This design was run with a modified .lib file in place of the original IHP SG13G2 PDK's. Gate delays, capacitances and power were changed (see the excerpt below), so these are not the results of the original IHP SG13G2. The PDK's .lef, .gds and wire RC files are unchanged.

===== config.mk =====
export PLATFORM = ihp-sg13g2
export DESIGN_NAME = mastermind_guess_timer
export DESIGN_NICKNAME = d
export VERILOG_FILES = /design/src/rtl/mastermind_pkg.sv /design/src/rtl/bin2bcd_2digit.sv /design/src/rtl/mastermind_guess_timer.sv
export SDC_FILE = /design/constraint.sdc
export NUM_CORES = 1
export LEC_CHECK = 0
export BUFFER_PORTS_ARGS = -buffer_cell sg13g2_buf_2
export CELL_PAD_IN_SITES_DETAIL_PLACEMENT = 0
export CELL_PAD_IN_SITES_GLOBAL_PLACEMENT = 1
export CORE_MARGIN = 22
export CORE_UTILIZATION = 41
export DETAILED_ROUTE_END_ITERATION = 10
export GPL_ROUTABILITY_DRIVEN = 0
export LIB_FILES = /design/modified/sg13g2_stdcell_typ_1p20V_25C.lib
export PLACE_DENSITY = 0.87
export SETUP_SLACK_MARGIN = 0.05
export SYNTH_ARGS = -nofsm -noshare
export SYNTH_HDL_FRONTEND = slang
export SYNTH_SLANG_ARGS = --single-unit

===== constraint.sdc =====
create_clock -name clock -period 1.4 [get_ports clock]
set_clock_uncertainty 0.2 [all_clocks]
set_input_delay 0.14 -clock clock [delete_from_list [all_inputs] [get_ports clock]]
set_output_delay 0.14 -clock clock [all_outputs]
set_load 0.1 [all_outputs]

===== src/rtl/mastermind_pkg.sv =====
// Shared definitions for the Mastermind timer and score display blocks.
package mastermind_pkg;

    typedef enum logic [1:0] {
        ST_IDLE    = 2'd0,
        ST_RUN     = 2'd1,
        ST_PAUSED  = 2'd2,
        ST_EXPIRED = 2'd3
    } timer_state_e;

    localparam int LIMIT_SEC_DEFAULT = 30;
    localparam int BCD_W             = 4;

endpackage


===== src/rtl/bin2bcd_2digit.sv =====
// Combinational binary (0..99) to two BCD digits, shared with the score display.
module bin2bcd_2digit
    import mastermind_pkg::*;
#(
    parameter int BIN_W = 7
) (
    input  logic [BIN_W-1:0] bin,
    output logic [BCD_W-1:0] tens,
    output logic [BCD_W-1:0] ones
);

    logic [BIN_W-1:0] clamped;

    // Out-of-range inputs saturate to 99 so the display never shows a non-decimal digit.
    always_comb begin
        clamped = (bin > BIN_W'(99)) ? BIN_W'(99) : bin;
        tens    = BCD_W'(clamped / BIN_W'(10));
        ones    = BCD_W'(clamped % BIN_W'(10));
    end

endmodule


===== src/rtl/mastermind_guess_timer.sv =====
// Per-guess countdown: prescales divider ticks into seconds, counts down and flags expiry.
module mastermind_guess_timer
    import mastermind_pkg::*;
#(
    parameter int TICKS_PER_SEC = 4,
    parameter int TICK_W        = 8,
    parameter int LIMIT_SEC     = LIMIT_SEC_DEFAULT,
    parameter int SEC_W         = 7
) (
    input  logic             clock,
    input  logic             reset_n,
    input  logic             tick,
    input  logic             start,
    input  logic             pause,
    input  logic             stop,
    output logic [SEC_W-1:0] seconds_left,
    output logic [BCD_W-1:0] bcd_tens,
    output logic [BCD_W-1:0] bcd_ones,
    output logic             running,
    output logic             expired,
    output logic             expire_pulse
);

    localparam logic [TICK_W-1:0] TICK_LAST = TICK_W'(TICKS_PER_SEC - 1);
    localparam logic [SEC_W-1:0]  SEC_LOAD  = SEC_W'(LIMIT_SEC);

    timer_state_e      state_q, state_d;
    logic [TICK_W-1:0] tick_cnt_q, tick_cnt_d;
    logic [SEC_W-1:0]  sec_q, sec_d;
    logic [BCD_W-1:0]  tens_q, tens_d, ones_q, ones_d;
    logic              running_q, expired_q;
    logic              expire_pulse_q, expire_pulse_d;

    // Start wins over everything but reset and reloads from any state.
    always_comb begin
        state_d        = state_q;
        tick_cnt_d     = tick_cnt_q;
        sec_d          = sec_q;
        expire_pulse_d = 1'b0;
        if (start) begin
            state_d    = ST_RUN;
            sec_d      = SEC_LOAD;
            tick_cnt_d = '0;
        end else begin
            case (state_q)
                ST_IDLE: begin
                    state_d = ST_IDLE;
                end
                ST_RUN: begin
                    if (stop) begin
                        state_d = ST_IDLE;
                    end else if (pause) begin
                        state_d = ST_PAUSED;
                    end else if (tick) begin
                        if (tick_cnt_q == TICK_LAST) begin
                            tick_cnt_d = '0;
                            // Guarding with <= keeps the counter from ever wrapping below zero.
                            if (sec_q <= SEC_W'(1)) begin
                                sec_d          = '0;
                                state_d        = ST_EXPIRED;
                                expire_pulse_d = 1'b1;
                            end else begin
                                sec_d = sec_q - SEC_W'(1);
                            end
                        end else begin
                            tick_cnt_d = tick_cnt_q + TICK_W'(1);
                        end
                    end
                end
                ST_PAUSED: begin
                    if (stop) begin
                        state_d = ST_IDLE;
                    end else if (!pause) begin
                        state_d = ST_RUN;
                    end
                end
                ST_EXPIRED: begin
                    if (stop) begin
                        state_d = ST_IDLE;
                    end
                end
                default: begin
                    state_d = ST_IDLE;
                end
            endcase
        end
    end

    bin2bcd_2digit #(
        .BIN_W(SEC_W)
    ) u_bcd (
        .bin (sec_d),
        .tens(tens_d),
        .ones(ones_d)
    );

    always_ff @(posedge clock) begin
        if (!reset_n) begin
            state_q        <= ST_IDLE;
            tick_cnt_q     <= '0;
            sec_q          <= '0;
            tens_q         <= '0;
            ones_q         <= '0;
            running_q      <= 1'b0;
            expired_q      <= 1'b0;
            expire_pulse_q <= 1'b0;
        end else begin
            state_q        <= state_d;
            tick_cnt_q     <= tick_cnt_d;
            sec_q          <= sec_d;
            tens_q         <= tens_d;
            ones_q         <= ones_d;
            running_q      <= (state_d == ST_RUN);
            expired_q      <= (state_d == ST_EXPIRED);
            expire_pulse_q <= expire_pulse_d;
        end
    end

    assign seconds_left = sec_q;
    assign bcd_tens     = tens_q;
    assign bcd_ones     = ones_q;
    assign running      = running_q;
    assign expired      = expired_q;
    assign expire_pulse = expire_pulse_q;

endmodule


===== ihp-sg13g2_excerpts/config.mk =====
# From ihp-sg13g2/config.mk (excerpt)
# The design's config.mk overrides what is set with ?=.
export DONT_USE_CELLS += \
sg13g2_lgcp_1 \
sg13g2_sighold \
sg13g2_slgcp_1 \
sg13g2_dfrbp_2
export IO_PLACER_V ?= Metal2
export IO_PLACER_H ?= Metal3
export MIN_ROUTING_LAYER    ?= Metal2
export MAX_ROUTING_LAYER    ?= Metal5

===== ihp-sg13g2_excerpts/tech.lef =====
# From ihp-sg13g2/lef/sg13g2_tech.lef (excerpt)
LAYER Metal2
  TYPE ROUTING ;
  DIRECTION VERTICAL ;
  PITCH 0.48 ;
  WIDTH 0.20 ;
END Metal2
LAYER Metal3
  TYPE ROUTING ;
  DIRECTION HORIZONTAL ;
  PITCH 0.42 ;
  WIDTH 0.20 ;
END Metal3
LAYER Metal4
  TYPE ROUTING ;
  DIRECTION VERTICAL ;
  PITCH 0.48 ;
  WIDTH 0.20 ;
END Metal4
LAYER Metal5
  TYPE ROUTING ;
  DIRECTION HORIZONTAL ;
  PITCH 0.42 ;
  WIDTH 0.20 ;
END Metal5
# From ihp-sg13g2/lef/sg13g2_stdcell.lef (excerpt)
SITE CoreSite
  CLASS CORE ;
  SIZE 0.48 BY 3.78 ;
END CoreSite

===== ihp-sg13g2_excerpts/setRC.tcl =====
# From ihp-sg13g2/setRC.tcl (excerpt)
# Resistance in kohm and capacitance in pF, per um of wire. Final timing uses extracted values instead.
set_layer_rc -layer Metal2 -resistance 2.53519E-03 -capacitance 1.69121E-04
set_layer_rc -layer Metal3 -resistance 1.54329E-03 -capacitance 1.82832E-04
set_layer_rc -layer Metal4 -resistance 6.31424E-04 -capacitance 1.66454E-04
set_layer_rc -layer Metal5 -resistance 6.84051E-04 -capacitance 8.57431E-05
set_wire_rc -signal -resistance 2.07259E-03 -capacitance 1.73072E-04
set_wire_rc -clock -resistance 2.48603E-03 -capacitance 1.44812E-04

===== ihp-sg13g2_excerpts/modified/cells.lib =====
/* Modified .lib (not the original IHP SG13G2 values) */
/* Excerpt of the modified library that the flow read. Cells: for some kinds of gate, the type with
   the most total area after synthesis (run 1). Some cells of the worst setup path after synthesis
   (run 1) are included. Some of that path's arcs have their delay table, with only the index points
   near the path's slews and loads. Where several tables fit an arc's edges, the slowest sets its
   delay; tables that set no delay on this path are left out. Further tables are examples, with
   their first few index points only. Everything else is left out. */
/* /design/modified/sg13g2_stdcell_typ_1p20V_25C.lib (modified) */
library (sg13g2_stdcell_typ_1p20V_25C) {
  delay_model : table_lookup;
  capacitive_load_unit (1,pf);
  leakage_power_unit : "1pW";
  time_unit : "1ns";
  voltage_unit : "1V";
  nom_voltage : 1.2;
  power_lut_template (POWER_7x7ds1) {
    variable_1 : input_transition_time;
    variable_2 : total_output_net_capacitance;
  }
  lu_table_template (TIMING_DELAY_7x7ds1) {
    variable_1 : input_net_transition;
    variable_2 : total_output_net_capacitance;
  }
  power_lut_template (passive_POWER_7x1ds1) {
    variable_1 : input_transition_time;
  }
  cell (sg13g2_a21oi_1) {
    area : 9.072;
    cell_leakage_power : 174.005;
    pin (Y) {
      direction : "output";
      function : "!((A1*A2)+B1)";
      max_capacitance : 0.3;
      internal_power () {
        related_pin : "B1";
        rise_power (POWER_7x7ds1) {
          index_1 ("0.0186, 0.0966, 0.174");
          index_2 ("0.001, 0.0234");
          values ( \
            "0.00266778, 0.00320006", \
            "0.00259707, 0.00290401", \
            "0.00278027, 0.00281295" \
          );
        }
      }
    }
    pin (A1) {
      direction : "input";
      capacitance : 0.0020796;
      rise_capacitance : 0.00206028;
      fall_capacitance : 0.00209892;
    }
    pin (A2) {
      direction : "input";
      capacitance : 0.00210415;
      rise_capacitance : 0.00213612;
      fall_capacitance : 0.00207218;
    }
    pin (B1) {
      direction : "input";
      capacitance : 0.00198602;
      rise_capacitance : 0.00203467;
      fall_capacitance : 0.00193738;
    }
  }
  cell (sg13g2_a221oi_1) {
    area : 14.5152;
    pin (Y) {
      direction : "output";
      function : "!((A1*A2)+(B1*B2)+C1)";
      max_capacitance : 0.3;
      timing () {
        related_pin : "B1";
        timing_sense : negative_unate;
        timing_type : combinational;
        when : "(A1 * !A2 * B2 * !C1)";
        cell_rise (TIMING_DELAY_7x7ds1) {
          index_1 ("0.0186, 0.0966, 0.174");
          index_2 ("0.001, 0.0234, 0.039");
          values ( \
            "0.083029, 0.257722, 0.377395", \
            "0.106231, 0.283577, 0.403769", \
            "0.12318, 0.306168, 0.426662" \
          );
        }
      }
    }
    pin (A1) {
      direction : "input";
      capacitance : 0.00204692;
      rise_capacitance : 0.00202946;
      fall_capacitance : 0.00206438;
    }
    pin (A2) {
      direction : "input";
      capacitance : 0.0020717;
      rise_capacitance : 0.00210502;
      fall_capacitance : 0.00203839;
    }
    pin (B1) {
      direction : "input";
      capacitance : 0.00201793;
      rise_capacitance : 0.00201218;
      fall_capacitance : 0.00202367;
    }
    pin (B2) {
      direction : "input";
      capacitance : 0.00208421;
      rise_capacitance : 0.00212882;
      fall_capacitance : 0.0020396;
    }
    pin (C1) {
      direction : "input";
      capacitance : 0.00197057;
      rise_capacitance : 0.00202403;
      fall_capacitance : 0.00191712;
    }
  }
  cell (sg13g2_and2_1) {
    area : 9.072;
    cell_leakage_power : 148.619;
    pin (X) {
      direction : "output";
      function : "(A*B)";
      max_capacitance : 0.3;
      timing () {
        related_pin : "A";
        timing_sense : positive_unate;
        timing_type : combinational;
        cell_rise (TIMING_DELAY_7x7ds1) {
          index_1 ("0.0186, 0.0966");
          index_2 ("0.001, 0.0234, 0.039");
          values ( \
            "0.052375, 0.106715, 0.14124", \
            "0.0778049, 0.132914, 0.167379" \
          );
        }
      }
    }
    pin (A) {
      direction : "input";
      capacitance : 0.00177979;
      rise_capacitance : 0.00178106;
      fall_capacitance : 0.00177852;
    }
    pin (B) {
      direction : "input";
      capacitance : 0.00177528;
      rise_capacitance : 0.00181265;
      fall_capacitance : 0.00173792;
    }
  }
  cell (sg13g2_buf_1) {
    area : 7.2576;
    cell_leakage_power : 97.079;
    pin (X) {
      direction : "output";
      function : "A";
      max_capacitance : 0.3;
      timing () {
        related_pin : "A";
        timing_sense : positive_unate;
        timing_type : combinational;
        cell_fall (TIMING_DELAY_7x7ds1) {
          index_1 ("0.174, 0.3294");
          index_2 ("0.001, 0.0234");
          values ( \
            "0.0706321, 0.109521", \
            "0.0889258, 0.130375" \
          );
        }
      }
    }
    pin (A) {
      direction : "input";
      capacitance : 0.00156174;
      rise_capacitance : 0.00158198;
      fall_capacitance : 0.00154149;
    }
  }
  cell (sg13g2_dfrbpq_1) {
    area : 48.9888;
    cell_leakage_power : 454.359;
    pin (Q) {
      direction : "output";
      function : "IQ";
      max_capacitance : 0.3;
      timing () {
        related_pin : "CLK";
        timing_sense : non_unate;
        timing_type : rising_edge;
        cell_fall (TIMING_DELAY_7x7ds1) {
          index_1 ("0.0186, 0.0966, 0.174");
          index_2 ("0.0648, 0.108");
          values ( \
            "0.216618, 0.285446", \
            "0.243865, 0.312584", \
            "0.262007, 0.330724" \
          );
        }
      }
    }
    pin (CLK) {
      direction : "input";
      capacitance : 0.00207726;
      rise_capacitance : 0.00222701;
      fall_capacitance : 0.00190255;
      internal_power () {
        rise_power (passive_POWER_7x1ds1) {
          index_1 ("0.0186, 0.0966, 0.174");
          values ( \
            "0.0086165, 0.00831519, 0.00833578" \
          );
        }
      }
    }
    pin (D) {
      direction : "input";
      capacitance : 0.00106471;
      rise_capacitance : 0.00105715;
      fall_capacitance : 0.00107229;
    }
    pin (RESET_B) {
      direction : "input";
      capacitance : 0.00381499;
      rise_capacitance : 0.00382244;
      fall_capacitance : 0.00380879;
    }
    ff (IQ,IQN) {
      clear : "RESET_B'";
      clocked_on : "CLK";
      next_state : "D";
    }
  }
  cell (sg13g2_inv_1) {
    area : 5.4432;
    cell_leakage_power : 74.9738;
    pin (Y) {
      direction : "output";
      function : "!(A)";
      max_capacitance : 0.3;
      timing () {
        related_pin : "A";
        timing_sense : negative_unate;
        timing_type : combinational;
        cell_rise (TIMING_DELAY_7x7ds1) {
          index_1 ("0.0186, 0.0966");
          index_2 ("0.001, 0.0234");
          values ( \
            "0.0117219, 0.0483912", \
            "0.022705, 0.072606" \
          );
        }
      }
    }
    pin (A) {
      direction : "input";
      capacitance : 0.00203589;
      rise_capacitance : 0.00207263;
      fall_capacitance : 0.00199915;
    }
  }
  cell (sg13g2_mux2_1) {
    area : 18.144;
    cell_leakage_power : 251.266;
    pin (X) {
      direction : "output";
      function : "(!S*A0)+(S*A1)";
      max_capacitance : 0.3;
      timing () {
        related_pin : "S";
        timing_sense : negative_unate;
        timing_type : combinational;
        when : "(A0 * !A1)";
        cell_fall (TIMING_DELAY_7x7ds1) {
          index_1 ("0.0966, 0.174, 0.3294");
          index_2 ("0.001, 0.0234");
          values ( \
            "0.103195, 0.142798", \
            "0.11596, 0.155492", \
            "0.134269, 0.173858" \
          );
        }
      }
    }
    pin (A0) {
      direction : "input";
      capacitance : 0.0025303;
      rise_capacitance : 0.00256894;
      fall_capacitance : 0.00249165;
    }
    pin (A1) {
      direction : "input";
      capacitance : 0.002625;
      rise_capacitance : 0.00266348;
      fall_capacitance : 0.00258651;
    }
    pin (S) {
      direction : "input";
      capacitance : 0.00459578;
      rise_capacitance : 0.0046379;
      fall_capacitance : 0.00455367;
    }
  }
  cell (sg13g2_nand2_1) {
    area : 7.2576;
    cell_leakage_power : 118.619;
    pin (Y) {
      direction : "output";
      function : "!(A*B)";
      max_capacitance : 0.3;
    }
    pin (A) {
      direction : "input";
      capacitance : 0.00219331;
      rise_capacitance : 0.00222501;
      fall_capacitance : 0.00216161;
    }
    pin (B) {
      direction : "input";
      capacitance : 0.00226337;
      rise_capacitance : 0.00235298;
      fall_capacitance : 0.00217375;
    }
  }
  cell (sg13g2_nand2b_1) {
    area : 9.072;
    pin (Y) {
      direction : "output";
      function : "!(!A_N*B)";
      max_capacitance : 0.3;
      timing () {
        related_pin : "A_N";
        timing_sense : positive_unate;
        timing_type : combinational;
        cell_fall (TIMING_DELAY_7x7ds1) {
          index_1 ("0.0186, 0.0966, 0.174");
          index_2 ("0.001, 0.0234");
          values ( \
            "0.0350842, 0.0888642", \
            "0.0531205, 0.107233", \
            "0.0643104, 0.118589" \
          );
        }
      }
    }
    pin (A_N) {
      direction : "input";
      capacitance : 0.00170406;
      rise_capacitance : 0.0017268;
      fall_capacitance : 0.00168132;
    }
    pin (B) {
      direction : "input";
      capacitance : 0.00229928;
      rise_capacitance : 0.00238922;
      fall_capacitance : 0.00220935;
    }
  }
  cell (sg13g2_nor2_1) {
    area : 7.2576;
    cell_leakage_power : 77.9481;
    pin (Y) {
      direction : "output";
      function : "!(A+B)";
      max_capacitance : 0.3;
      internal_power () {
        related_pin : "B";
        rise_power (POWER_7x7ds1) {
          index_1 ("0.0186, 0.0966");
          index_2 ("0.001, 0.0234, 0.039");
          values ( \
            "0.00289849, 0.00344062, 0.00344388", \
            "0.00279025, 0.00311195, 0.00315804" \
          );
        }
      }
    }
    pin (A) {
      direction : "input";
      capacitance : 0.00294946;
      rise_capacitance : 0.00292181;
      fall_capacitance : 0.0029771;
    }
    pin (B) {
      direction : "input";
      capacitance : 0.00283149;
      rise_capacitance : 0.00290299;
      fall_capacitance : 0.00275998;
    }
  }
  cell (sg13g2_nor4_1) {
    area : 10.8864;
    pin (Y) {
      direction : "output";
      function : "!(A+B+C+D)";
      max_capacitance : 0.3;
      timing () {
        related_pin : "D";
        timing_sense : negative_unate;
        timing_type : combinational;
        cell_rise (TIMING_DELAY_7x7ds1) {
          index_1 ("0.0186, 0.0966");
          index_2 ("0.001, 0.0234, 0.039");
          values ( \
            "0.0598772, 0.286175, 0.440237", \
            "0.0804219, 0.307574, 0.462357" \
          );
        }
      }
    }
    pin (A) {
      direction : "input";
      capacitance : 0.00289715;
      rise_capacitance : 0.00286383;
      fall_capacitance : 0.00293046;
    }
    pin (B) {
      direction : "input";
      capacitance : 0.00291291;
      rise_capacitance : 0.00290405;
      fall_capacitance : 0.00292176;
    }
    pin (C) {
      direction : "input";
      capacitance : 0.00288316;
      rise_capacitance : 0.00289658;
      fall_capacitance : 0.00286973;
    }
    pin (D) {
      direction : "input";
      capacitance : 0.00274761;
      rise_capacitance : 0.00283673;
      fall_capacitance : 0.00265851;
    }
  }
  cell (sg13g2_o21ai_1) {
    area : 9.072;
    cell_leakage_power : 157.034;
    pin (Y) {
      direction : "output";
      function : "!((A1+A2)*B1)";
      max_capacitance : 0.3;
      timing () {
        related_pin : "A1";
        timing_sense : negative_unate;
        timing_type : combinational;
        cell_rise (TIMING_DELAY_7x7ds1) {
          index_1 ("0.0186, 0.0966");
          index_2 ("0.001, 0.0234, 0.039");
          values ( \
            "0.0454522, 0.152066, 0.225069", \
            "0.0648368, 0.174102, 0.247297" \
          );
        }
      }
    }
    pin (A1) {
      direction : "input";
      capacitance : 0.00269724;
      rise_capacitance : 0.00277134;
      fall_capacitance : 0.00262314;
    }
    pin (A2) {
      direction : "input";
      capacitance : 0.00267248;
      rise_capacitance : 0.00282203;
      fall_capacitance : 0.00252293;
    }
    pin (B1) {
      direction : "input";
      capacitance : 0.0025677;
      rise_capacitance : 0.0026397;
      fall_capacitance : 0.00249571;
    }
  }
  cell (sg13g2_or4_1) {
    area : 14.5152;
    cell_leakage_power : 131.556;
    pin (X) {
      direction : "output";
      function : "(A+B+C+D)";
      max_capacitance : 0.3;
      timing () {
        related_pin : "A";
        timing_sense : positive_unate;
        timing_type : combinational;
        cell_rise (TIMING_DELAY_7x7ds1) {
          index_1 ("0.0186, 0.0966, 0.174");
          index_2 ("0.001, 0.0234");
          values ( \
            "0.051338, 0.104265", \
            "0.0840788, 0.13689", \
            "0.106703, 0.160453" \
          );
        }
      }
    }
    pin (A) {
      direction : "input";
      capacitance : 0.00245846;
      rise_capacitance : 0.00247097;
      fall_capacitance : 0.00244595;
    }
    pin (B) {
      direction : "input";
      capacitance : 0.00237229;
      rise_capacitance : 0.00240564;
      fall_capacitance : 0.00233896;
    }
    pin (C) {
      direction : "input";
      capacitance : 0.00234117;
      rise_capacitance : 0.0023896;
      fall_capacitance : 0.00229275;
    }
    pin (D) {
      direction : "input";
      capacitance : 0.00226318;
      rise_capacitance : 0.00236224;
      fall_capacitance : 0.00216411;
    }
  }
  cell (sg13g2_tiehi) {
    area : 7.2576;
    cell_leakage_power : 85.3572;
    pin (L_HI) {
      direction : "output";
      function : "1";
    }
  }
  cell (sg13g2_xnor2_1) {
    area : 14.5152;
    cell_leakage_power : 171.395;
    pin (Y) {
      direction : "output";
      function : "!(A^B)";
      max_capacitance : 0.3;
      timing () {
        related_pin : "A";
        timing_sense : non_unate;
        timing_type : combinational;
        cell_rise (TIMING_DELAY_7x7ds1) {
          index_1 ("0.0186, 0.0966");
          index_2 ("0.001, 0.0234");
          values ( \
            "0.0467806, 0.160317", \
            "0.0704665, 0.187981" \
          );
        }
      }
    }
    pin (A) {
      direction : "input";
      capacitance : 0.00556557;
      rise_capacitance : 0.00559843;
      fall_capacitance : 0.00553271;
    }
    pin (B) {
      direction : "input";
      capacitance : 0.00503743;
      rise_capacitance : 0.00505851;
      fall_capacitance : 0.00501634;
    }
  }
}

# results with the modified .lib
The excerpt's cells in the synthesized netlist (run 1)

Cells by type:

| library cell                  | number | area (um2) |
|---|---|---|
| dfrbpq_1                      | 28     | 1,371.7 |
| nor2_1                        | 29     | 210.5 |
| a21oi_1                       | 16     | 145.2 |
| a221oi_1                      | 10     | 145.2 |
| nand2_1                       | 17     | 123.4 |
| and2_1                        | 9      | 81.6 |
| nand2b_1                      | 9      | 81.6 |
| o21ai_1                       | 9      | 81.6 |
| buf_1                         | 10     | 72.6 |
| xnor2_1                       | 5      | 72.6 |
| inv_1                         | 11     | 59.9 |
| mux2_1                        | 3      | 54.4 |
| nor4_1                        | 4      | 43.5 |
| or4_1                         | 3      | 43.5 |
| tiehi                         | 1      | 7.3 |
| types not in the excerpt (15) | 59     | 674.8 |
| total                         | 223    | 3,269.4 |

Worst setup path after synthesis (run 1), arc by arc

Ideal clock, no wire load.

Kind: reg-to-reg
Launch clock arrival: 0.0000 ns

Arcs:

| library cell | pins     | transitions  | input transition (ns) | fanout | load capacitance (pF) | cell delay (ns) | arrival at the output (ns) |
|---|---|---|---|---|---|---|---|
| dfrbpq_1     | CLK to Q | rise to fall | 0.0000                | 2      | 0.1015                | 0.2687          | 0.2687 |
| buf_1        | A to X   | fall to fall | 0.2246                | 7      | 0.0188                | 0.1082          | 0.3769 |
| nor4_1       | D to Y   | fall to rise | 0.0471                | 2      | 0.0042                | 0.0993          | 0.4762 |
| nand4_1      | D to Y   | rise to fall | 0.1315                | 5      | 0.0165                | 0.1368          | 0.6130 |
| nor3_2       | B to Y   | fall to rise | 0.1206                | 4      | 0.0143                | 0.1308          | 0.7438 |
| mux2_1       | S to X   | rise to fall | 0.1115                | 8      | 0.0214                | 0.1418          | 0.8856 |
| a221oi_1     | A2 to Y  | fall to rise | 0.0524                | 2      | 0.0038                | 0.1366          | 1.0222 |
| a221oi_1     | A2 to Y  | rise to fall | 0.1032                | 2      | 0.0034                | 0.0887          | 1.1109 |
| nand2b_1     | A_N to Y | fall to fall | 0.0657                | 1      | 0.0020                | 0.0484          | 1.1594 |
| a221oi_1     | B1 to Y  | fall to rise | 0.0167                | 1      | 0.0011                | 0.0829          | 1.2422 |

Arrival: 1.2422 ns
Data required time: 1.1044 ns
Path slack: -0.1379 ns

# results with the modified .lib
==> results.yml, run 1 <==
run_status:
  outcome: "complete, but fails checks"
  violations: "setup timing"
worst_setup_path:
  cp.arrival_ns: 1.24
  cp.required_ns: 1.22
  cp_common_cell: "a221oi_1"
  endpoint_kind: "flop"
  cp_slowest_stage_delay_ns: 0.17
  worstPathMaxFanout: 6
  crit_type: "flop to flop"
  crit_family: "compound AO/OA/AOI/OAI gates"
  crit_chain: "or4_1, or3_1, buf_1, o21ai_1, nand4_1, a221oi_1, a221oi_1, nand2b_1, a221oi_1"
  start_kind: "flop"
  r2r_setup_slack_ns: -0.02
  critPathSlowestCell: "a221oi_1"
  worst-path-buf-inv: 1
cts:
  clock_sinks: 28
  cts_made_buffers: 5
  cts-root-buf: "buf_4"
  htreeDepth: 2
  clkLatencyLatePin_ns: 0.12
  cts_tree: "built"
  clkSlewWorstSetupHoldPaths_ns: 0.03
  clock_path_buffers: 2
yosys:
  synth_cell_types: 30
  ys_seq_area_share_pct: 42.0
  yosysWarnings: 1
  syn_area_um2: 3270
  ys_seq_elements: 28
  avgSynthCellArea_um2: 14.7
  syn_inst: 223
floorplanning:
  io_pins: 24
  tap_cells: 0
  die_x_um: 133
  dieArea_um2: 17800
  die_h_um: 133
  rows: 23
  core_area_um2: 7720
  start_util_pct: 42.4
timing:
  drv_slew: 0
  rsz0062_at_grt: "true"
  tightest_slew_ns: 0.164
  finalSetupTns_ns: -0.0173
  fin_ws_ns: -0.0173
  relSlewSlack_pct: 93.5
  fanout_violations: 0
  setup_violations: 1
  fin_crit_sh_pct: 101
  hold_viol: 0
  max_freq_mhz: 706
  min_period_ns: 1.42
grt:
  grt_pass1_vias: 1862
  grt_antenna_before_repair: 0
  grt_usage_pct: 5.32
  grt_pass1_wl_um: 10800
  grt_start_max_net_pins: 9
  global_route.overflow_total: 0
power_and_ir_drop:
  clock_power_share_pct: 19.7
  p_total_uw: 1370
  p_sw_uw: 304
  p_per_area_nw_per_um2: 331
  internal-power_uw: 1060
  p_leak_uw: 0.323
  sw_frac_of_total_pct: 22.2
  power_frac_comb_pct: 16.2
  p_seq_share_pct: 64.0
  irDropWorstVdd_mv: 3.86
detailed_routing:
  wl_metal3_um: 2870
  drtIter0Drc: 95
  ant_nets: 0
  via_per_inst: 5.85
  route.detailed.drc: 0
  wl_metal4_um: 355
  metal2_length_um: 3520
  totalWireLength_um: 6740
  vias: 1855
  routedWlPerCell_um: 21.3
  firstDrtPassIters: 4
place:
  place_hpwl_um: 5290
  portBuffers: 23
  place_area_um2: 3860
job:
  maxCapViolCount: 0
final_layout:
  drive_gt1_share_pct: 16.7
  antennaDiodeCount: 0
  final_area_um2: 4130
  utilization_pct: 53.5
  nNetsFinal: 322
  nFillCells: 477
  area_growth_pct: 26.4
hold_path:
  hp-class: "input port to flop"
## per-stage QoR
step	std cells	hold WS (ns)	worst slack [ns]
after floorplan	250	-0.00410	0.0329
final	317	0.0337	-0.0173
after detailed placement	296	0.0322	-0.0186
after global placement	296	0.0346	0.0154
after global routing	317	0.0458	-0.0929
after CTS	315	0.0301	0.0253
## cell usage in the layout (no fill, tap or decap), drive strengths merged
cell and n:
buf 75, nor2 29, tiehi 28, dfrbpq 28, nand2 17, a21oi 16, inv 11, a221oi 10
nor3 10, o21ai 9, and2 9, nand2b 9, nand4 7, a21o 7, nand3 7, and3 5
xnor2 5, a22oi 4, nor4 4, or4 3, or3 3, and4 3, nand3b 3, nor2b 3
xor2 3, dlygate4sd3 3, or2 3, mux2 3
## state kept, by name (all words and copies together) (netlist names)
signal,flops
bcd_tens,4
expire_pulse,1
tick_cnt_q,8
seconds_left,7
running,1
expired,1
state_q,2
bcd_ones,4
## worst paths after layout
| check | from | endpoint | cells past startpoint |
|---|---|---|---|
| worst max-delay path | tick_cnt_q[2] | bcd_ones[1] | 9 |
| worst min-delay path | tick | state_q[1] | 4 |
| worst max register to register | tick_cnt_q[2] | bcd_ones[1] | 9 |
| worst min register to register | tick_cnt_q[1] | tick_cnt_q[1] | 2 |
## what timing repair did
item / 4_1_cts / 5_1_grt
setup buffers: 8 / 2
gates resized for setup: 2 / 9
hold endpoints to repair: 8 / 0
gates cloned: 0 / 0
pin swaps: 8 / 6
hold buffers: 3 / 0
endpoints found under the setup margin: 4 / 5
## layout make-up
type	count	area (µm²)	share of cell area, %
inverter	11	59.9	1.45
multi-input combinational	172	1800	43.5
timing repair buffer	70	595	14.4
tie	28	203	4.92
sequential	28	1380	33.5
clock buffer	8	94.3	2.28
## logic make-up (layout without fill, tap and decap cells)
kind of cell | Yosys count | in the layout | share of synthesized area [%]
xor+xnor | 8 | 8 | 3.55
flops | 28 | 28 | 42.0
compound gates | 46 | 46 | 15.4
buf+inv | 22 | 89 | 4.50
other cells | 1 | 28 | 0.222
mux | 3 | 3 | 1.66
simple gates | 115 | 115 | 32.7
## tightest hold or removal path, stage by stage
cell and delay, ns:
buf_2 0.04, a21oi_1 0.05, or3_1 0.07, nor2_1 0.03
## synthesized netlist by cell type, drive strengths merged
cell     n  area share [%]
dfrbpq  28              42
or4      3             1.3
or2      3            0.89
a221oi  10             4.4
and4     3             1.3
a22oi    4             1.3
buf     11             2.7
a21oi   16             4.4
nor2b    3            0.83
nand2   17             3.8
nand4    7             2.3
a21o     7             2.7
xnor2    5             2.2
nand3    7             1.9
or3      3             1.2
inv     11             1.8
o21ai    9             2.5
nand2b   9             2.5
mux2     3             1.7
xor2     3             1.3
tiehi    1            0.22
nor2    29             6.4
nor4     4             1.3
nor3    10             3.2
and2     9             2.5
and3     5             1.9
nand3b   3             1.2
## power groups by stage
stage	clock (µW)	sequential (µW)	combinational (µW)
6_report	270	876	222
5_1_grt	315	877	241
4_1_cts	283	875	217
3_5_place_dp	0	883	208
3_3_place_gp	0	883	208
2_1_floorplan	0	950	86.9
## layer usage
metal | global-route usage, % | share of wire, % | vias up
Metal1 | - | - | 973
Metal2 | 13.7 | 52 | 818
Metal3 | 8.23 | 43 | 64
Metal4 | 0.0264 | 5.3 | 0
Metal5 | 0 | 0 | -
Note: power is estimated with default switching activity, not from simulation.
==> run 2: changes to the inputs <==
--- a/config.mk
+++ b/config.mk
@@ -8,12 +8,11 @@
 export BUFFER_PORTS_ARGS = -buffer_cell sg13g2_buf_2
 export CELL_PAD_IN_SITES_DETAIL_PLACEMENT = 0
 export CELL_PAD_IN_SITES_GLOBAL_PLACEMENT = 1
-export CORE_MARGIN = 22
 export CORE_UTILIZATION = 41
 export DETAILED_ROUTE_END_ITERATION = 10
 export GPL_ROUTABILITY_DRIVEN = 0
 export LIB_FILES = /design/modified/sg13g2_stdcell_typ_1p20V_25C.lib
-export PLACE_DENSITY = 0.87
+export PLACE_DENSITY_LB_ADDON = 0.08
 export SETUP_SLACK_MARGIN = 0.05
 export SYNTH_ARGS = -nofsm -noshare
 export SYNTH_HDL_FRONTEND = slang
# results with the modified .lib
==> run 2 against run 1 <==
The flow now finishes without violations. Count of clock-buffer cells in the layout unchanged. First-iteration DRC count up 6.3%. Power rose by 0.28%. Sequential power is essentially flat. Non-clock buffer count increased by 2. Critical path depth is the same. Setup slack better by 0.034 ns. Hold slack worse by 0.026 ns. Design area rose by 0.57%. Final cell count is 0.63% higher. Die area shrank 13%. Register-to-register slack better by 0.03 ns. Critical endpoint is now bcd_ones[2].
==> results.yml, run 2 (synthesized netlist as in run 1, its figures left out) <==
grt:
  grt_pass1_vias: 1839
  grt_antenna_before_repair: 0
  global_route.overflow_total: 0
  grt_start_max_net_pins: 9
  grt_pass1_wl_um: 10900
  grt_usage_pct: 6.10
worst_setup_path:
  start_kind: "flop"
  cp_common_cell: "a221oi_1"
  crit_path_start: "tick_cnt_q[4]"
  crit_type: "flop to flop"
  cp_slowest_stage_delay_ns: 0.16
  timing.rr.start: "tick_cnt_q[4]"
  crit_chain: "or4_1, or3_1, buf_2, o21ai_1, nand4_1, a221oi_1, a221oi_1, a21o_1, a21oi_2"
  r2r_cells: 9
  r2r_setup_slack_ns: 0.02
  cp.required_ns: 1.24
  critPathSlowestCell: "or4_1"
  critPathCapture: "bcd_ones[2]"
  r2r-end: "bcd_ones[2]"
  crit_family: "compound AO/OA/AOI/OAI gates"
  worst-path-buf-inv: 1
  cp.arrival_ns: 1.22
  crit_cells: 9
  worstPathMaxFanout: 6
  endpoint_kind: "flop"
final_layout:
  largest_reg_flops: 8
  final_common_cell: "buf_1"
  final_cell_mix: "buf_1, buf_2, nor2_1, tiehi, dfrbpq_1"
  drive_gt1_share_pct: 18.5
  nFillCells: 466
  area_growth_pct: 27.1
  nNetsFinal: 324
  antennaDiodeCount: 0
  utilization_pct: 53.8
  top_register: "tick_cnt_q"
timing:
  min_period_ns: 1.38
  setup_violations: 0
  relSlewSlack_pct: 94.2
  finalSetupTns_ns: 0
  rsz0062_at_grt: "true"
  hold_viol: 0
  tightest_slew_ns: 0.147
  fanout_violations: 0
  drv_slew: 0
  fin_crit_sh_pct: 98.8
  max_freq_mhz: 723
place:
  place_hpwl_um: 5230
  portBuffers: 23
detailed_routing:
  totalWireLength_um: 6710
  route.detailed.drc: 0
  via_per_inst: 5.83
  vias: 1860
  firstDrtPassIters: 4
  routedWlPerCell_um: 21.0
  ant_nets: 0
  drtIter0Drc: 101
floorplanning:
  tap_cells: 0
  start_util_pct: 42.4
  die_h_um: 124
  die_x_um: 124
  dieArea_um2: 15500
  rows: 23
  io_pins: 24
  core_area_um2: 7720
cts:
  cts-root-buf: "buf_4"
  clkSlewWorstSetupHoldPaths_ns: 0.03
  clkLatencyLatePin_ns: 0.12
  clock_sinks: 28
  clock_path_buffers: 2
  cts_made_buffers: 5
  htreeDepth: 2
  cts_tree: "built"
power_and_ir_drop:
  p_leak_uw: 0.326
  p_per_area_nw_per_um2: 330
  irDropWorstVdd_mv: 3.59
run_status:
  outcome: "complete, no violations"
hold_path:
  hp-class: "input port to flop"
job:
  maxCapViolCount: 0
run 2: metal layers:
metal   vias to the layer above  track usage (%)  routed length, µm  share of wire, %
Metal1                      979                -                  -                 -
Metal2                      804             14.6               3260                49
Metal3                       73             10.1               2970                44
Metal4                        4            0.274                458               6.8
Metal5                        -                0                 16              0.24
run 2: layout make-up:
class | count | area (µm²) | share of cell area (%)
clock buffer | 8 | 94.3 | 2.27
tie | 28 | 203 | 4.89
multi-input combinational | 172 | 1810 | 43.6
sequential | 28 | 1380 | 33.3
timing repair buffer | 72 | 601 | 14.4
inverter | 11 | 59.9 | 1.44
run 2: where the power goes:
part,switching [µW],internal (µW)
Clock,145,128
Combinational,152,69.1
Sequential,9.23,866
run 2: worst reg2reg max path, stage delays in order (launching register included):
cell and delay (ns):
dfrbpq_2 0.13, or4_1 0.16, or3_1 0.16, buf_2 0.07
o21ai_1 0.08, nand4_1 0.09, a221oi_1 0.15, a221oi_1 0.11
a21o_1 0.11, a21oi_2 0.04
run 2: how the worst min path moves through the flow:
stage,to,slack (ns),startpoint,cells past startpoint
final,running,0.008,start,3
after global routing,running,0.02,start,3
after global placement,tick_cnt_q[0],0.04,tick_cnt_q[0],2
after detailed placement,tick_cnt_q[0],0.04,tick_cnt_q[0],2
after floorplan,bcd_ones[1],-0.004,reset_n,2
after CTS,running,0.0004,start,3
run 2: timing repair:
item | CTS | global route
hold buffers | 2 | 0
setup buffers | 6 | 5
hold endpoints to repair | 7 | 0
pin swaps | 7 | 16
gates resized for setup | 1 | 18
setup endpoints to repair | 4 | 6
run 2: metrics by stage:
step / instances / power [µW] / instance area, µm² / worst slack [ns] / hold WS, ns
6_report: 319 / 1370 / 4160 / 0.0169 / 0.00781
5_1_grt: 319 / 1440 / 4160 / -0.0755 / 0.0151
4_1_cts: 314 / 1380 / 4050 / 0.0515 / 0.000361
3_5_place_dp: 298 / 1090 / 3870 / 0.00205 / 0.0412
3_3_place_gp: 298 / 1090 / 3870 / 0.0169 / 0.0410
2_1_floorplan: 250 / 1040 / 3510 / 0.0329 / -0.00410
==> run 3: changes to the inputs <==
==> constraint.sdc (replaced) <==
create_clock -name clock -period 1.4 [get_ports clock]
set_clock_uncertainty 0.2 [all_clocks]
set_input_delay 0.07 -clock clock [delete_from_list [all_inputs] [get_ports clock]]
set_output_delay 0.07 -clock clock [all_outputs]
set_load 0.1 [all_outputs]
# results with the modified .lib
==> run 3 against run 2 <==
The flow now finishes with violations (setup timing). Sequential share of layout area is 1.1 points lower. Critical path depth is 1 lower. Routed wire length is 4.3% higher. Non-clock buffer count is 14 higher. Clock power hardly changed.
==> results.yml, run 3 (synthesized netlist as in run 1, its figures left out) <==
power_and_ir_drop:
  sw_frac_of_total_pct: 22.4
  irDropWorstVdd_mv: 3.56
  p_per_area_nw_per_um2: 321
  internal-power_uw: 1070
  p_leak_uw: 0.308
  p_seq_share_pct: 63.5
  p_sw_uw: 309
  power_frac_comb_pct: 16.8
  clock_power_share_pct: 19.7
detailed_routing:
  drtIter0Drc: 107
  firstDrtPassIters: 4
  vias: 1897
  routedWlPerCell_um: 21.0
  via_per_inst: 5.70
  totalWireLength_um: 7000
  ant_nets: 0
  metal2_length_um: 3660
  wl_metal3_um: 3090
  wl_metal4_um: 240
  route.detailed.drc: 0
timing:
  fin_ws_ns: -0.00861
  fanout_violations: 0
  fin_crit_sh_pct: 101
  drv_slew: 0
  rsz0062_at_grt: "true"
  relSlewSlack_pct: 93.9
  hold_slack_ns: 0.0420
  setup_violations: 2
  min_period_ns: 1.41
  max_freq_mhz: 710
  hold_viol: 0
  tightest_slew_ns: 0.154
floorplanning:
  start_util_pct: 42.4
  tap_cells: 0
  core_area_um2: 7720
  die_x_um: 124
  io_pins: 24
  dieArea_um2: 15500
  die_h_um: 124
  rows: 23
final_layout:
  final_common_cell: "buf_1"
  finalNonFillerCells: 333
  nNetsFinal: 338
  multi_input_area_um2: 1830
  final_area_um2: 4290
  largest_reg_flops: 8
  antennaDiodeCount: 0
  top_register: "tick_cnt_q"
  nFillCells: 473
  final_cell_mix: "buf_1, nor2_1, tiehi, buf_2, dfrbpq_1"
  area_growth_pct: 31.4
  final-seq-area_um2: 1380
  drive_gt1_share_pct: 16.2
cts:
  cts_made_buffers: 5
  clock_sinks: 28
  cts_tree: "built"
  clock_path_buffers: 2
  cts-root-buf: "buf_4"
  htreeDepth: 2
  clkSlewWorstSetupHoldPaths_ns: 0.03
  clkLatencyLatePin_ns: 0.12
worst_setup_path:
  cp.required_ns: 1.22
  crit_type: "flop to flop"
  r2r_cells: 8
  cp.arrival_ns: 1.23
  worstPathMaxFanout: 5
  endpoint_kind: "flop"
  start_kind: "flop"
run_status:
  violations: "setup timing"
  outcome: "complete, but fails checks"
place:
  place_area_um2: 3890
  dp_cells: 300
  portBuffers: 23
  place_hpwl_um: 5310
hold_path:
  hp-class: "input port to flop"
  worstHoldPathCells: 6
grt:
  grt_antenna_before_repair: 0
  global_route.overflow_total: 0
  grt_pass1_vias: 1939
  grt_pass1_wl_um: 11700
  grt_start_max_net_pins: 9
  grt_usage_pct: 6.59
job:
  maxCapViolCount: 0
## run 3: worst paths after layout
path,from,endpoint,slack (ns)
worst min-delay path,tick,tick_cnt_q[2],0.04
worst max-delay path,state_q[1],bcd_ones[1],-0.009
worst min register to register,tick_cnt_q[0],tick_cnt_q[0],0.05
worst max register to register,state_q[1],bcd_ones[1],-0.009
## run 3: final cells by class
cell class	count	share of cell area, %
Multi-Input combinational cell	172	42.5
Sequential cell	28	32.2
Timing Repair Buffer	86	17.0
Tie cell	28	4.73
Clock buffer	8	2.20
Inverter	11	1.39
## run 3: routing by layer
layer   up-vias  part of all wire, %  GRT usage (%)
Metal1     1004                    -              -
Metal2      837                   52           17.0
Metal3       56                   44           10.0
Metal4        0                  3.4          0.244
Metal5        -                    0              0
## run 3: timing repair
| item | in CTS | in global routing |
|---|---|---|
| resized for setup | 8 | 7 |
| hold endpoints to repair | 16 | 0 |
| endpoints found under the setup margin | 5 | 6 |
| setup buffers | 12 | 7 |
| pin swaps | 14 | 6 |
| hold buffers | 6 | 0 |
## run 3: stage by stage
stage,worst slack [ns],total power (µW),setup TNS [ns],utilization (%)
floorplan,0.0329,1040,0,-
global placement,-0.0106,1090,-0.0169,50.3
detailed placement,-0.0543,1090,-0.0990,50.3
CTS,0.0143,1390,0,54.5
global route,-0.111,1450,-0.286,55.6
finish,-0.00861,1380,-0.0145,55.6
## run 3: power groups by stage
stage | registers [µW] | logic [µW] | clock network (µW)
2_1_floorplan | 950 | 86.9 | 0
3_3_place_gp | 882 | 212 | 0
3_5_place_dp | 882 | 211 | 0
4_1_cts | 874 | 226 | 286
5_1_grt | 875 | 255 | 315
6_report | 875 | 232 | 272
## run 3: critical path, stage by stage, from the launching register on
cell	delay (ns)
dfrbpq_1	0.15
or2_1	0.12
or4_1	0.17
or4_1	0.18
and2_1	0.07
a221oi_1	0.15
a221oi_1	0.12
nand2b_1	0.06
a221oi_1	0.10
